==> src/rtl/mem_access_unit.sv <==
// Load/store unit between a core request port and a DATA_W-wide memory port.
// Define MAU_MISALIGN_SPLIT_EN to split boundary-crossing accesses into two beats; otherwise misaligned accesses return rsp_err.
module mem_access_unit #(
    parameter int DATA_W = 32,
    parameter int ADDR_W = 32
) (
    input  logic                clk,
    input  logic                rst,
    input  logic                req_valid,
    output logic                req_ready,
    input  logic                req_we,
    input  logic [1:0]          req_size,
    input  logic                req_unsigned,
    input  logic [ADDR_W-1:0]   req_addr,
    input  logic [DATA_W-1:0]   req_wdata,
    output logic                rsp_valid,
    input  logic                rsp_ready,
    output logic [DATA_W-1:0]   rsp_rdata,
    output logic                rsp_err,
    output logic [ADDR_W-1:0]   Address,
    output logic                MemWrite,
    output logic                MemRead,
    output logic [DATA_W-1:0]   Write_data,
    output logic [DATA_W/8-1:0] Write_strb,
    input  logic                Mem_Req_Ready,
    input  logic [DATA_W-1:0]   Read_data,
    input  logic                Read_data_Valid,
    output logic                Read_data_Ready,
    output logic [31:0]         ld_cnt,
    output logic [31:0]         st_cnt
);

    localparam int NB    = DATA_W / 8;
    localparam int OFF_W = $clog2(NB);

`ifdef MAU_MISALIGN_SPLIT_EN
    localparam bit SPLIT_EN = 1'b1;
`else
    localparam bit SPLIT_EN = 1'b0;
`endif

    typedef enum logic [2:0] {IDLE, REQ1, RDW1, REQ2, RDW2, RSP} state_e;

    function automatic int size_bytes(input logic [1:0] size);
        return 1 << size;
    endfunction

    function automatic logic crosses(input logic [1:0] size, input logic [OFF_W-1:0] off);
        return (int'(off) + size_bytes(size)) > NB;
    endfunction

    function automatic logic is_illegal(input logic [1:0] size, input logic [OFF_W-1:0] off);
        logic misaligned;
        misaligned = (int'(off) & (size_bytes(size) - 1)) != 0;
        return ((size == 2'd3) && (DATA_W == 32)) || (misaligned && !SPLIT_EN);
    endfunction

    function automatic logic [DATA_W-1:0] byte_mask(input logic [1:0] size);
        logic [DATA_W-1:0] m;
        for (int i = 0; i < NB; i++) m[8*i +: 8] = (i < size_bytes(size)) ? 8'hFF : 8'h00;
        return m;
    endfunction

    // Two beats are concatenated little-endian, shifted down by the byte offset, then extended.
    function automatic logic [DATA_W-1:0] load_extend(input logic [2*DATA_W-1:0] beats,
                                                      input logic [1:0] size, input logic uns,
                                                      input logic [OFF_W-1:0] off);
        logic [DATA_W-1:0] val;
        logic [DATA_W-1:0] mask;
        logic              sign;
        val  = DATA_W'(beats >> {off, 3'b000});
        mask = byte_mask(size);
        case (size)
            2'd0:    sign = val[7];
            2'd1:    sign = val[15];
            2'd2:    sign = val[31];
            default: sign = 1'b0;
        endcase
        return (val & mask) | ({DATA_W{sign & ~uns}} & ~mask);
    endfunction

    state_e              state_q, state_d;
    logic                we_q, we_d;
    logic [1:0]          size_q, size_d;
    logic                uns_q, uns_d;
    logic [ADDR_W-1:0]   addr_q, addr_d;
    logic [DATA_W-1:0]   wdata_q, wdata_d;
    logic                split_q, split_d;
    logic [DATA_W-1:0]   rd1_q, rd1_d;
    logic [DATA_W-1:0]   rsp_rdata_q, rsp_rdata_d;
    logic                rsp_err_q, rsp_err_d;
    logic                rsp_valid_q, rsp_valid_d;
    logic                req_ready_q, req_ready_d;
    logic                mem_read_q, mem_read_d;
    logic                mem_write_q, mem_write_d;
    logic [ADDR_W-1:0]   address_q, address_d;
    logic [DATA_W-1:0]   write_data_q, write_data_d;
    logic [NB-1:0]       write_strb_q, write_strb_d;
    logic                rd_ready_q, rd_ready_d;
    logic [31:0]         ld_cnt_q, ld_cnt_d;
    logic [31:0]         st_cnt_q, st_cnt_d;

    logic [2*DATA_W-1:0] lane_data;
    logic [2*NB-1:0]     lane_strb;
    logic [NB-1:0]       strb_base;
    logic [ADDR_W-1:0]   beat_addr;

    always_comb begin
        // NOTE: every signal gets a default first so no path leaves it unassigned (no latches).
        state_d     = state_q;
        we_d        = we_q;
        size_d      = size_q;
        uns_d       = uns_q;
        addr_d      = addr_q;
        wdata_d     = wdata_q;
        split_d     = split_q;
        rd1_d       = rd1_q;
        rsp_rdata_d = rsp_rdata_q;
        rsp_err_d   = rsp_err_q;
        ld_cnt_d    = ld_cnt_q;
        st_cnt_d    = st_cnt_q;
        case (state_q)
            IDLE: if (req_valid) begin
                we_d        = req_we;
                size_d      = req_size;
                uns_d       = req_unsigned;
                addr_d      = req_addr;
                wdata_d     = req_wdata;
                split_d     = crosses(req_size, req_addr[OFF_W-1:0]);
                rd1_d       = '0;
                rsp_rdata_d = '0;
                rsp_err_d   = is_illegal(req_size, req_addr[OFF_W-1:0]);
                state_d     = rsp_err_d ? RSP : REQ1;
            end
            REQ1: if (Mem_Req_Ready) state_d = !we_q ? RDW1 : (split_q ? REQ2 : RSP);
            RDW1: if (Read_data_Valid) begin
                rd1_d = Read_data;
                if (split_q) begin
                    state_d = REQ2;
                end else begin
                    state_d     = RSP;
                    rsp_rdata_d = load_extend({{DATA_W{1'b0}}, Read_data}, size_q, uns_q,
                                              addr_q[OFF_W-1:0]);
                end
            end
            REQ2: if (Mem_Req_Ready) state_d = we_q ? RSP : RDW2;
            RDW2: if (Read_data_Valid) begin
                state_d     = RSP;
                rsp_rdata_d = load_extend({Read_data, rd1_q}, size_q, uns_q, addr_q[OFF_W-1:0]);
            end
            RSP: if (rsp_ready) begin
                state_d     = IDLE;
                rsp_rdata_d = '0;
                rsp_err_d   = 1'b0;
                if (!rsp_err_q && we_q)  st_cnt_d = st_cnt_q + 32'd1;
                if (!rsp_err_q && !we_q) ld_cnt_d = ld_cnt_q + 32'd1;
            end
            default: state_d = IDLE;
        endcase
    end

    // Lane placement is computed from the fields as they will be after this edge.
    always_comb begin
        for (int i = 0; i < NB; i++) strb_base[i] = (i < size_bytes(size_d));
        lane_data = {{DATA_W{1'b0}}, wdata_d & byte_mask(size_d)} << {addr_d[OFF_W-1:0], 3'b000};
        lane_strb = {{NB{1'b0}}, strb_base} << addr_d[OFF_W-1:0];
        beat_addr = {addr_d[ADDR_W-1:OFF_W], {OFF_W{1'b0}}};
    end

    always_comb begin
        req_ready_d  = (state_d == IDLE);
        mem_read_d   = ((state_d == REQ1) || (state_d == REQ2)) && !we_d;
        mem_write_d  = ((state_d == REQ1) || (state_d == REQ2)) && we_d;
        rd_ready_d   = (state_d == RDW1) || (state_d == RDW2);
        rsp_valid_d  = (state_d == RSP);
        address_d    = '0;
        write_data_d = '0;
        write_strb_d = '0;
        if (state_d == REQ1) begin
            address_d = beat_addr;
            if (we_d) begin
                write_data_d = lane_data[DATA_W-1:0];
                write_strb_d = lane_strb[NB-1:0];
            end
        end else if (state_d == REQ2) begin
            address_d = beat_addr + ADDR_W'(NB);
            if (we_d) begin
                write_data_d = lane_data[2*DATA_W-1:DATA_W];
                write_strb_d = lane_strb[2*NB-1:NB];
            end
        end
    end

    // NOTE: state uses non-blocking assignments so every flop samples pre-edge values.
    always_ff @(posedge clk or negedge rst) begin
        if (!rst) begin
            state_q      <= IDLE;
            we_q         <= 1'b0;
            size_q       <= '0;
            uns_q        <= 1'b0;
            addr_q       <= '0;
            wdata_q      <= '0;
            split_q      <= 1'b0;
            rd1_q        <= '0;
            rsp_rdata_q  <= '0;
            rsp_err_q    <= 1'b0;
            rsp_valid_q  <= 1'b0;
            req_ready_q  <= 1'b1;
            mem_read_q   <= 1'b0;
            mem_write_q  <= 1'b0;
            address_q    <= '0;
            write_data_q <= '0;
            write_strb_q <= '0;
            rd_ready_q   <= 1'b0;
            ld_cnt_q     <= '0;
            st_cnt_q     <= '0;
        end else begin
            state_q      <= state_d;
            we_q         <= we_d;
            size_q       <= size_d;
            uns_q        <= uns_d;
            addr_q       <= addr_d;
            wdata_q      <= wdata_d;
            split_q      <= split_d;
            rd1_q        <= rd1_d;
            rsp_rdata_q  <= rsp_rdata_d;
            rsp_err_q    <= rsp_err_d;
            rsp_valid_q  <= rsp_valid_d;
            req_ready_q  <= req_ready_d;
            mem_read_q   <= mem_read_d;
            mem_write_q  <= mem_write_d;
            address_q    <= address_d;
            write_data_q <= write_data_d;
            write_strb_q <= write_strb_d;
            rd_ready_q   <= rd_ready_d;
            ld_cnt_q     <= ld_cnt_d;
            st_cnt_q     <= st_cnt_d;
        end
    end

    assign req_ready       = req_ready_q;
    assign rsp_valid       = rsp_valid_q;
    assign rsp_rdata       = rsp_rdata_q;
    assign rsp_err         = rsp_err_q;
    assign Address         = address_q;
    assign MemWrite        = mem_write_q;
    assign MemRead         = mem_read_q;
    assign Write_data      = write_data_q;
    assign Write_strb      = write_strb_q;
    assign Read_data_Ready = rd_ready_q;
    assign ld_cnt          = ld_cnt_q;
    assign st_cnt          = st_cnt_q;

endmodule

==> config.mk <==
export PLATFORM = ihp-sg13g2
export DESIGN_NAME = mem_access_unit
export DESIGN_NICKNAME = d
export VERILOG_FILES = /design/src/rtl/mem_access_unit.sv
export SDC_FILE = /design/constraint.sdc
export NUM_CORES = 1
export LEC_CHECK = 0
export BUFFER_PORTS_ARGS = -buffer_cell sg13g2_buf_2
export CELL_PAD_IN_SITES_DETAIL_PLACEMENT = 0
export CELL_PAD_IN_SITES_GLOBAL_PLACEMENT = 2
export CORE_ASPECT_RATIO = 0.9
export CORE_MARGIN = 24
export CORE_UTILIZATION = 35
export DETAILED_ROUTE_END_ITERATION = 16
export MAX_ROUTING_LAYER = Metal4
export PLACE_DENSITY_LB_ADDON = 0.3
export SYNTH_ARGS = -nofsm -noshare
export SYNTH_HDL_FRONTEND = slang
export SYNTH_SLANG_ARGS = --single-unit
==> constraint.sdc <==
create_clock -name clk -period 2.1 [get_ports clk]
set_input_delay 0.21 -clock clk [delete_from_list [all_inputs] [get_ports clk]]
set_output_delay 0.21 -clock clk [all_outputs]
set_load 0.01 [all_outputs]
==> impl_metrics.json, run 1 <==
{
  "status": "finished, final reports clean",
  "hold_path_class": "input port to flop",
  "drc": 0,
  "slew_violations": 0,
  "numClockSinks": 272,
  "syn_inst": 1395,
  "synth_comb_area_leader": "simple AND/OR/NAND/NOR gates",
  "worstHoldStart": "Read_data[20]",
  "synth-compound-area-share": 0.1180,
  "row_count": 66,
  "rr_worst_depth": 9,
  "synth.mux.area_fraction": 0.08654,
  "setup_violations": 0,
  "die_area_mm2": 0.09855,
  "first_global_vias": 12240,
  "holdBufCountCts": 0,
  "fp.dieW_um": 328.3,
  "leakage_nw": 2655,
  "hold_violations": 0,
  "grt_pass1_wl_mm": 92.04,
  "final_util": 0.4308,
  "vias": 11360,
  "multiInputGateArea_mm2": 0.01028,
  "yosysWarningCount": 1,
  "fillCellCount": 4268,
  "first_pass_iters": 4,
  "worst_pin_slew_ns": 0.4613,
  "vdd_drop_max_mv": 10.65,
  "final_common_cell": "buf_2",
  "synthesis.area_mm2": 0.02474,
  "cts_tree": "done",
  "clockBufferDepth": 3,
  "r2r_slack_ns": 0.21,
  "yosys.area_share.simple": 0.1723,
  "viasPerCell": 6.311,
  "synthFlopType": "dfrbpq_1",
  "fin_crit_ns": 1.892,
  "synth_xor_xnor_area_share": 0.03814,
  "initial_utilization": 0.3544,
  "tap_cells": 0,
  "worstHoldEndpoint": "rd1_q[20]",
  "ant_nets": 0,
  "synth_area_per_cell_um2": 17.74,
  "antenna_found_initial": 0,
  "drt_iter0_drc": 663,
  "grt_max_degree": 9,
  "synth-seq-cells": 272,
  "grt_use_total": 0.1126,
  "nets": 1902,
  "clk_latency_ns": 0.27,
  "overflow": 0,
  "rsz0062_at_grt": "false",
  "antenna_cells": 0,
  "htreeDepth": 3,
  "core_mm2": 0.06981,
  "cp.required_ns": 2.25,
  "finalWeightedCongestion": 0.6732,
  "dp_hpwl_mm": 50.04,
  "mostFrequentLayoutCells": "295 x buf_2, 272 x dfrbpq_1, 152 x buf_1",
  "path_clk_slew_ns": 0.02,
  "fp.dieH_um": 300.2,
  "synth_seq_area_share": 0.5386,
  "min_period_over_period": 0.9007,
  "min_path_cells": 3,
  "critPathKind": "flop to flop",
  "cts-root-buf": "buf_16",
  "area.growth.synth_to_final_pct": 21.58,
  "r2r-end": "Address[30]",
  "crit_fanout": 7,
  "final_area_mm2": 0.03008,
  "cellPowerDensity_mw_per_mm2": 697.8,
  "ios": 276,
  "wl_per_cell_um": 34.85,
  "cts_made_buffers": 43,
  "place_area_mm2": 0.02783,
  "fin_worst_skew_ns": 0.007734,
  "max_freq_mhz": 528.7,
  "drv_fanout": 0,
  "r2r-start": "state_q[2]",
  "routed_wl_mm": 62.73,
  "start_kind": "flop",
  "seq_area_mm2": 0.01333,
  "cp-end-kind": "flop",
  "drv_cap": 0,
  "tns_ns": 0,
  "drive_gt1_frac": 0.2022,
  "maxSlewHeadroom": 0.8160,
  "port_buffers": 273,
  "synth_cell_types": 36,
  "critPathArrivalTime_ns": 2.04
}
-- cells in the mapped netlist (3+ instances only) --
master / instances / area (um^2)
buf_2: 22 / 199.6
nor2b_1: 7 / 63.50
and3_1: 8 / 101.6
a21o_1: 26 / 330.2
a21oi_1: 79 / 716.7
a22oi_1: 61 / 661.8
nand4_1: 25 / 272.2
or2_1: 13 / 117.9
xor2_1: 23 / 333.8
nor3_2: 4 / 65.32
nor4_2: 5 / 108.9
or3_1: 7 / 88.91
or4_1: 3 / 43.55
nor2_1: 92 / 667.7
inv_1: 63 / 342.9
dfrbpq_1: 272 / 13320
a221oi_1: 4 / 58.06
xnor2_1: 42 / 609.6
nand2b_1: 26 / 235.9
and4_1: 9 / 130.6
buf_1: 71 / 515.3
nand2_1: 118 / 856.4
nor3_1: 28 / 254.0
mux2_1: 118 / 2141
nand3_1: 104 / 943.5
and2_1: 25 / 226.8
o21ai_1: 127 / 1152
-- power by group --
| part | switching [mW] | internal [mW] | total (mW) |
|---|---|---|---|
| Combinational | 3.65 | 2.54 | 6.19 |
| Clock | 1.65 | 3.39 | 5.05 |
| Sequential | 0.496 | 9.26 | 9.75 |
-- layout make-up --
cell class	instances	area share
inverter	64	0.01164
sequential	272	0.4430
timing repair buffer	452	0.1293
clock buffer	49	0.07389
tie	2	0.0004826
multi-input combinational	961	0.3417
-- kinds of logic after synthesis --
logic type	after synthesis
simple gates	481
compound gates	297
flops	272
buf+inv	161
mux	118
xor+xnor	65
other cells	1
-- what timing repair did --
action                     4_1_cts  5_1_grt
setup buffers                    0        2
resized for setup                0        2
hold endpoints to repair         0        0
setup endpoints to repair        0        4
-- sequential cells by signal, summed over array words and instances (netlist names) --
name and count:
rsp_valid 1, MemRead 1, Read_data_Ready 1, rd1_q 32
st_cnt 32, uns_q 1, size_q 2, rsp_err 1
Write_data 32, state_q 3, addr_q 32, wdata_q 32
req_ready 1, split_q 1, Address 30, MemWrite 1
rsp_rdata 32, ld_cnt 32, we_q 1, Write_strb 4
-- worst max path at each step --
stage,start,end,slack (ns),cells after the start
after floorplan,state_q[0],ld_cnt[31],0.54,8
after global placement,req_size[0],Write_data[30],0.1,9
after detailed placement,req_size[0],Write_data[30],0.1,9
after CTS,state_q[1],Write_data[30],0.15,9
after global routing,state_q[2],Write_data[2],0.03,10
final,state_q[2],Address[30],0.21,9
-- per-layer routing --
| metal | wire, um | track usage |
|---|---|---|
| Metal5 | 0 | - |
| Metal4 | 686 | 0.001348 |
| Metal3 | 28670 | 0.1344 |
| Metal2 | 33370 | 0.1962 |
-- critical path, stage by stage (launching register included) --
cell,delay [ns]
dfrbpq_1,0.21
nor2_1,0.25
buf_1,0.23
and3_1,0.17
a22oi_1,0.13
nor3_2,0.25
buf_2,0.17
nand3_1,0.12
a21o_1,0.14
a21o_1,0.11
-- per-stage QoR --
stage / std cells / total power [mW] / worst slack (ns) / hold WS, ns
final: 1800 / 20.99 / 0.2085 / 0.1249
after global routing: 1800 / 22.06 / 0.03231 / 0.09515
after CTS: 1798 / 21.08 / 0.1497 / 0.08092
after detailed placement: 1749 / 15.99 / 0.09819 / 0.2758
after global placement: 1749 / 16.00 / 0.09833 / 0.2689
after floorplan: 1396 / 13.72 / 0.5425 / 0.2680
No activity file was read; power rests on OpenSTA's default activity.
==> run 2, diff against run 1 <==
--- a/config.mk
+++ b/config.mk
@@ -11,9 +11,10 @@
 export CORE_ASPECT_RATIO = 0.9
 export CORE_MARGIN = 24
 export CORE_UTILIZATION = 35
+export CTS_CLUSTER_SIZE = 6
 export DETAILED_ROUTE_END_ITERATION = 16
 export MAX_ROUTING_LAYER = Metal4
-export PLACE_DENSITY_LB_ADDON = 0.3
+export PLACE_DENSITY_LB_ADDON = 0.05
 export SYNTH_ARGS = -nofsm -noshare
 export SYNTH_HDL_FRONTEND = slang
 export SYNTH_SLANG_ARGS = --single-unit
==> impl_metrics.json, run 2 (synthesis gave the netlist of run 1 again) <==
{
  "numPlacedInstances": 1748,
  "numClockSinks": 272,
  "grt_max_degree": 9,
  "nets": 1911,
  "cp.required_ns": 2.25,
  "first_global_vias": 12320,
  "fp.dieW_um": 328.3,
  "cellPowerDensity_mw_per_mm2": 712.3,
  "ios": 276,
  "critPathArrivalTime_ns": 2.09,
  "worst_slack_ns": 0.1584,
  "overflow": 0,
  "vdd_drop_max_mv": 10.03,
  "path_clk_slew_ns": 0.02,
  "first_pass_iters": 6,
  "cts_tree": "done",
  "hold_violations": 0,
  "min_path_cells": 3,
  "finalWeightedCongestion": 0.6647,
  "clockBufferDepth": 3,
  "crit_fanout": 8,
  "area.growth.synth_to_final_pct": 22.82,
  "drt_iter0_drc": 557,
  "holdBufCountCts": 0,
  "worst_pin_slew_ns": 0.4778,
  "slew_violations": 0,
  "critPathKind": "flop to flop",
  "htreeDepth": 3,
  "die_area_mm2": 0.09855,
  "ant_nets": 0,
  "routed_wl_mm": 64.34,
  "viasPerCell": 6.304,
  "rr_worst_depth": 11,
  "combPwrFrac": 0.285,
  "p_int_mw": 15.72,
  "tns_ns": 0,
  "cts-root-buf": "buf_16",
  "r2r_slack_ns": 0.16,
  "mostFrequentLayoutCells": "297 x buf_2, 272 x dfrbpq_1, 150 x buf_1",
  "maxSlewHeadroom": 0.8094,
  "cts_made_buffers": 55,
  "initial_utilization": 0.3544,
  "port_buffers": 273,
  "max_freq_mhz": 515.0,
  "clkPwrFrac": 0.264,
  "preCtsSetupSlack_ns": 0.05885,
  "status": "finished, final reports clean",
  "p_total_mw": 21.65,
  "grt_pass1_wl_mm": 94.20,
  "row_count": 66,
  "cts_resized": 0,
  "vias": 11390,
  "fin_crit_ns": 1.942,
  "leakage_nw": 2641,
  "core_mm2": 0.06981,
  "hold_path_class": "input port to flop",
  "tap_cells": 0,
  "switching_share": 0.2735,
  "min_period_over_period": 0.9246,
  "drv_cap": 0,
  "drv_fanout": 0,
  "holdWs_ns": 0.1177,
  "wl_per_cell_um": 35.62,
  "fin_worst_skew_ns": 0.007580,
  "start_kind": "flop",
  "rsz0062_at_grt": "false",
  "final_common_cell": "buf_2",
  "setup_violations": 0,
  "antenna_cells": 0,
  "postCtsSetupRepairBufs": 0,
  "antenna_found_initial": 0,
  "drc": 0,
  "cp-end-kind": "flop",
  "grt_use_total": 0.1162,
  "finalNonFillerCells": 1806,
  "clk_latency_ns": 0.27,
  "power.switching_mw": 5.920,
  "dp_hpwl_mm": 51.23,
  "seq_power_share": 0.451,
  "fp.dieH_um": 300.2,
  "drive_gt1_frac": 0.2060,
  "fillCellCount": 4260
}
run 2: per-layer routing:
| metal | vias to the layer above | wire (um) | track usage |
|---|---|---|---|
| Metal5 | - | 0 | - |
| Metal4 | 0 | 884 | 0.001044 |
| Metal3 | 121 | 29060 | 0.1370 |
| Metal2 | 5375 | 34390 | 0.2048 |
| Metal1 | 5889 | - | - |
run 2: final timing paths:
| check | startpoint | to |
|---|---|---|
| worst min-delay path | Read_data[3] | rd1_q[3] |
| worst max register to register | state_q[2] | Address[23] |
| min in group asynchronous | rst | ld_cnt[22] |
| max in group asynchronous | rst | rsp_valid |
| worst max-delay path | state_q[2] | Address[23] |
| worst min register to register | ld_cnt[31] | ld_cnt[31] |
run 2: power groups by stage:
| stage | logic (mW) | registers [mW] | clock network (mW) |
|---|---|---|---|
| 2_1_floorplan | 3.96 | 9.76 | 0 |
| 3_3_place_gp | 6.22 | 9.83 | 0 |
| 3_5_place_dp | 6.20 | 9.81 | 0 |
| 4_1_cts | 6.23 | 9.78 | 5.78 |
| 5_1_grt | 6.91 | 9.88 | 6.00 |
| 6_report | 6.16 | 9.76 | 5.73 |
run 2: layout make-up:
class                      count  area (um^2)  share of cell area
sequential                   272        13330              0.4385
clock inverter                 1        10.89           0.0003583
inverter                      64        350.2             0.01152
clock buffer                  57         2586             0.08508
tie                            2        14.52           0.0004777
timing repair buffer         449         3821              0.1257
multi-input combinational    961        10280              0.3383
run 2: worst max-delay path: stages (launching register included):
cell      delay (ns)
dfrbpq_1        0.17
buf_1           0.13
nor2_1          0.14
buf_1           0.21
and3_1          0.18
a22oi_1         0.15
nor4_2          0.17
buf_1           0.24
buf_1           0.18
a21oi_1         0.09
o21ai_1         0.10
o21ai_1         0.06
run 2: metrics by stage:
| step | area [um^2] | util |
|---|---|---|
| 2_1_floorplan | 24750 | - |
| 3_3_place_gp | 27780 | 0.3979 |
| 3_5_place_dp | 27780 | 0.3979 |
| 4_1_cts | 30370 | 0.4351 |
| 5_1_grt | 30390 | 0.4353 |
| 6_report | 30390 | 0.4353 |
==> run 3, diff against run 2 <==
--- a/config.mk
+++ b/config.mk
@@ -11,10 +11,12 @@
 export CORE_ASPECT_RATIO = 0.9
 export CORE_MARGIN = 24
 export CORE_UTILIZATION = 35
+export CTS_CLUSTER_DIAMETER = 120
 export CTS_CLUSTER_SIZE = 6
 export DETAILED_ROUTE_END_ITERATION = 16
 export MAX_ROUTING_LAYER = Metal4
 export PLACE_DENSITY_LB_ADDON = 0.05
+export RECOVER_POWER = 50
 export SYNTH_ARGS = -nofsm -noshare
 export SYNTH_HDL_FRONTEND = slang
 export SYNTH_SLANG_ARGS = --single-unit
==> impl_metrics.json, run 3 (synthesis gave the netlist of run 1 again) <==
{
  "dp_hpwl_mm": 51.23,
  "postCtsSetupRepairBufs": 0,
  "cts_made_buffers": 55,
  "fin_worst_skew_ns": 0.007561,
  "max_freq_mhz": 514.5,
  "port_buffers": 273,
  "multiInputGateArea_mm2": 0.01028,
  "fin_crit_ns": 1.944,
  "first_pass_iters": 5,
  "drv_fanout": 0,
  "ant_nets": 0,
  "r2r-start": "state_q[2]",
  "cts_tree": "done",
  "p_int_mw": 15.60,
  "mostFrequentLayoutCells": "287 x buf_1, 272 x dfrbpq_1, 161 x buf_2",
  "clkPwrFrac": 0.266,
  "worstHoldStart": "Read_data[3]",
  "grt_use_total": 0.1162,
  "tns_ns": 0,
  "rr_worst_depth": 8,
  "drv_cap": 0,
  "htreeDepth": 3,
  "slew_violations": 0,
  "min_path_cells": 3,
  "clk_latency_ns": 0.28,
  "status": "finished, final reports clean",
  "numClockSinks": 272,
  "worstSetupStartpoint": "state_q[2]",
  "final_common_cell": "buf_1",
  "grt_max_degree": 9,
  "nets": 1911,
  "ios": 276,
  "fillCellCount": 4311,
  "drt_iter0_drc": 493,
  "initial_utilization": 0.3544,
  "clockBufferDepth": 3,
  "finalWeightedCongestion": 0.6647,
  "r2r_slack_ns": 0.16,
  "worst_pin_slew_ns": 0.4856,
  "row_count": 66,
  "core_mm2": 0.06981,
  "cp-end-kind": "flop",
  "min_period_over_period": 0.9256,
  "cp.required_ns": 2.25,
  "drc": 0,
  "combPwrFrac": 0.281,
  "vdd_drop_max_mv": 10.06,
  "die_area_mm2": 0.09855,
  "switching_share": 0.2750,
  "antenna_cells": 0,
  "holdWs_ns": 0.1180,
  "vias": 11390,
  "drive_gt1_frac": 0.1301,
  "critPathArrivalTime_ns": 2.10,
  "rsz0062_at_grt": "false",
  "power.switching_mw": 5.919,
  "antenna_found_initial": 0,
  "start_kind": "flop",
  "fp.dieW_um": 328.3,
  "cellPowerDensity_mw_per_mm2": 714.5,
  "overflow": 0,
  "cts-root-buf": "buf_16",
  "seq_area_mm2": 0.01333,
  "path_clk_slew_ns": 0.02,
  "tap_cells": 0,
  "hold_path_class": "input port to flop",
  "fp.dieH_um": 300.2,
  "first_global_vias": 12320,
  "crit_fanout": 8,
  "seq_power_share": 0.453,
  "wl_per_cell_um": 35.50,
  "critPathKind": "flop to flop",
  "hold_violations": 0,
  "setup_violations": 0,
  "grt_pass1_wl_mm": 94.20,
  "viasPerCell": 6.306,
  "area.growth.synth_to_final_pct": 21.76,
  "maxSlewHeadroom": 0.8064,
  "routed_wl_mm": 64.11,
  "leakage_nw": 2640
}
run 3: path summary, 6_finish.rpt:
check | endpoint
max | ld_cnt[27]
min | rd1_q[3]
max reg2reg | ld_cnt[27]
min reg2reg | ld_cnt[31]
max in group asynchronous | rd1_q[15]
min in group asynchronous | wdata_q[5]
run 3: metrics by stage:
stage                     instances  total power [mW]  cell area, um^2  setup WS (ns)  utilization
after floorplan                1396             13.72            24750         0.5425            -
after global placement         1748             16.04            27780         0.1060       0.3979
after detailed placement       1748             16.01            27780        0.05885       0.3979
after CTS                      1806             21.79            30370        0.04749       0.4351
after global routing           1806             22.66            30120       0.002239       0.4315
final                          1806             21.52            30120         0.1563       0.4315
run 3: final cells by class:
cell class,instances,share of cell area
clock buffers,57,0.08583
clock inverters,1,0.0003614
inverters,64,0.01162
multi-input cells,961,0.3413
flip-flops and latches,272,0.4423
tie cells,2,0.0004818
repair buffers,449,0.1181
run 3: power groups by stage:
| stage | sequential [mW] | combinational [mW] | clock, mW |
|---|---|---|---|
| floorplan | 9.76 | 3.96 | 0 |
| CTS | 9.78 | 6.23 | 5.78 |
| detailed placement | 9.81 | 6.20 | 0 |
| global placement | 9.83 | 6.22 | 0 |
| global route | 9.87 | 6.79 | 6.00 |
| finish | 9.75 | 6.05 | 5.72 |
run 3: per-layer routing:
layer,wire length (um),GRT usage
Metal5,0,-
Metal4,850,0.001044
Metal3,29030,0.1370
Metal2,34220,0.2048
run 3: what timing repair did:
action / 4_1_cts / 5_1_grt
endpoints found under the setup margin: 0 / 36
gates resized for setup: 0 / 3
hold buffers: 0 / 0
run 3: worst max-delay path, stage by stage, from the launching register on:
cell,delay (ns)
dfrbpq_1,0.18
buf_1,0.15
nor2b_2,0.17
nand4_1,0.24
nor4_2,0.28
nand4_1,0.35
nor2_2,0.17
nand4_1,0.17
xnor2_1,0.12
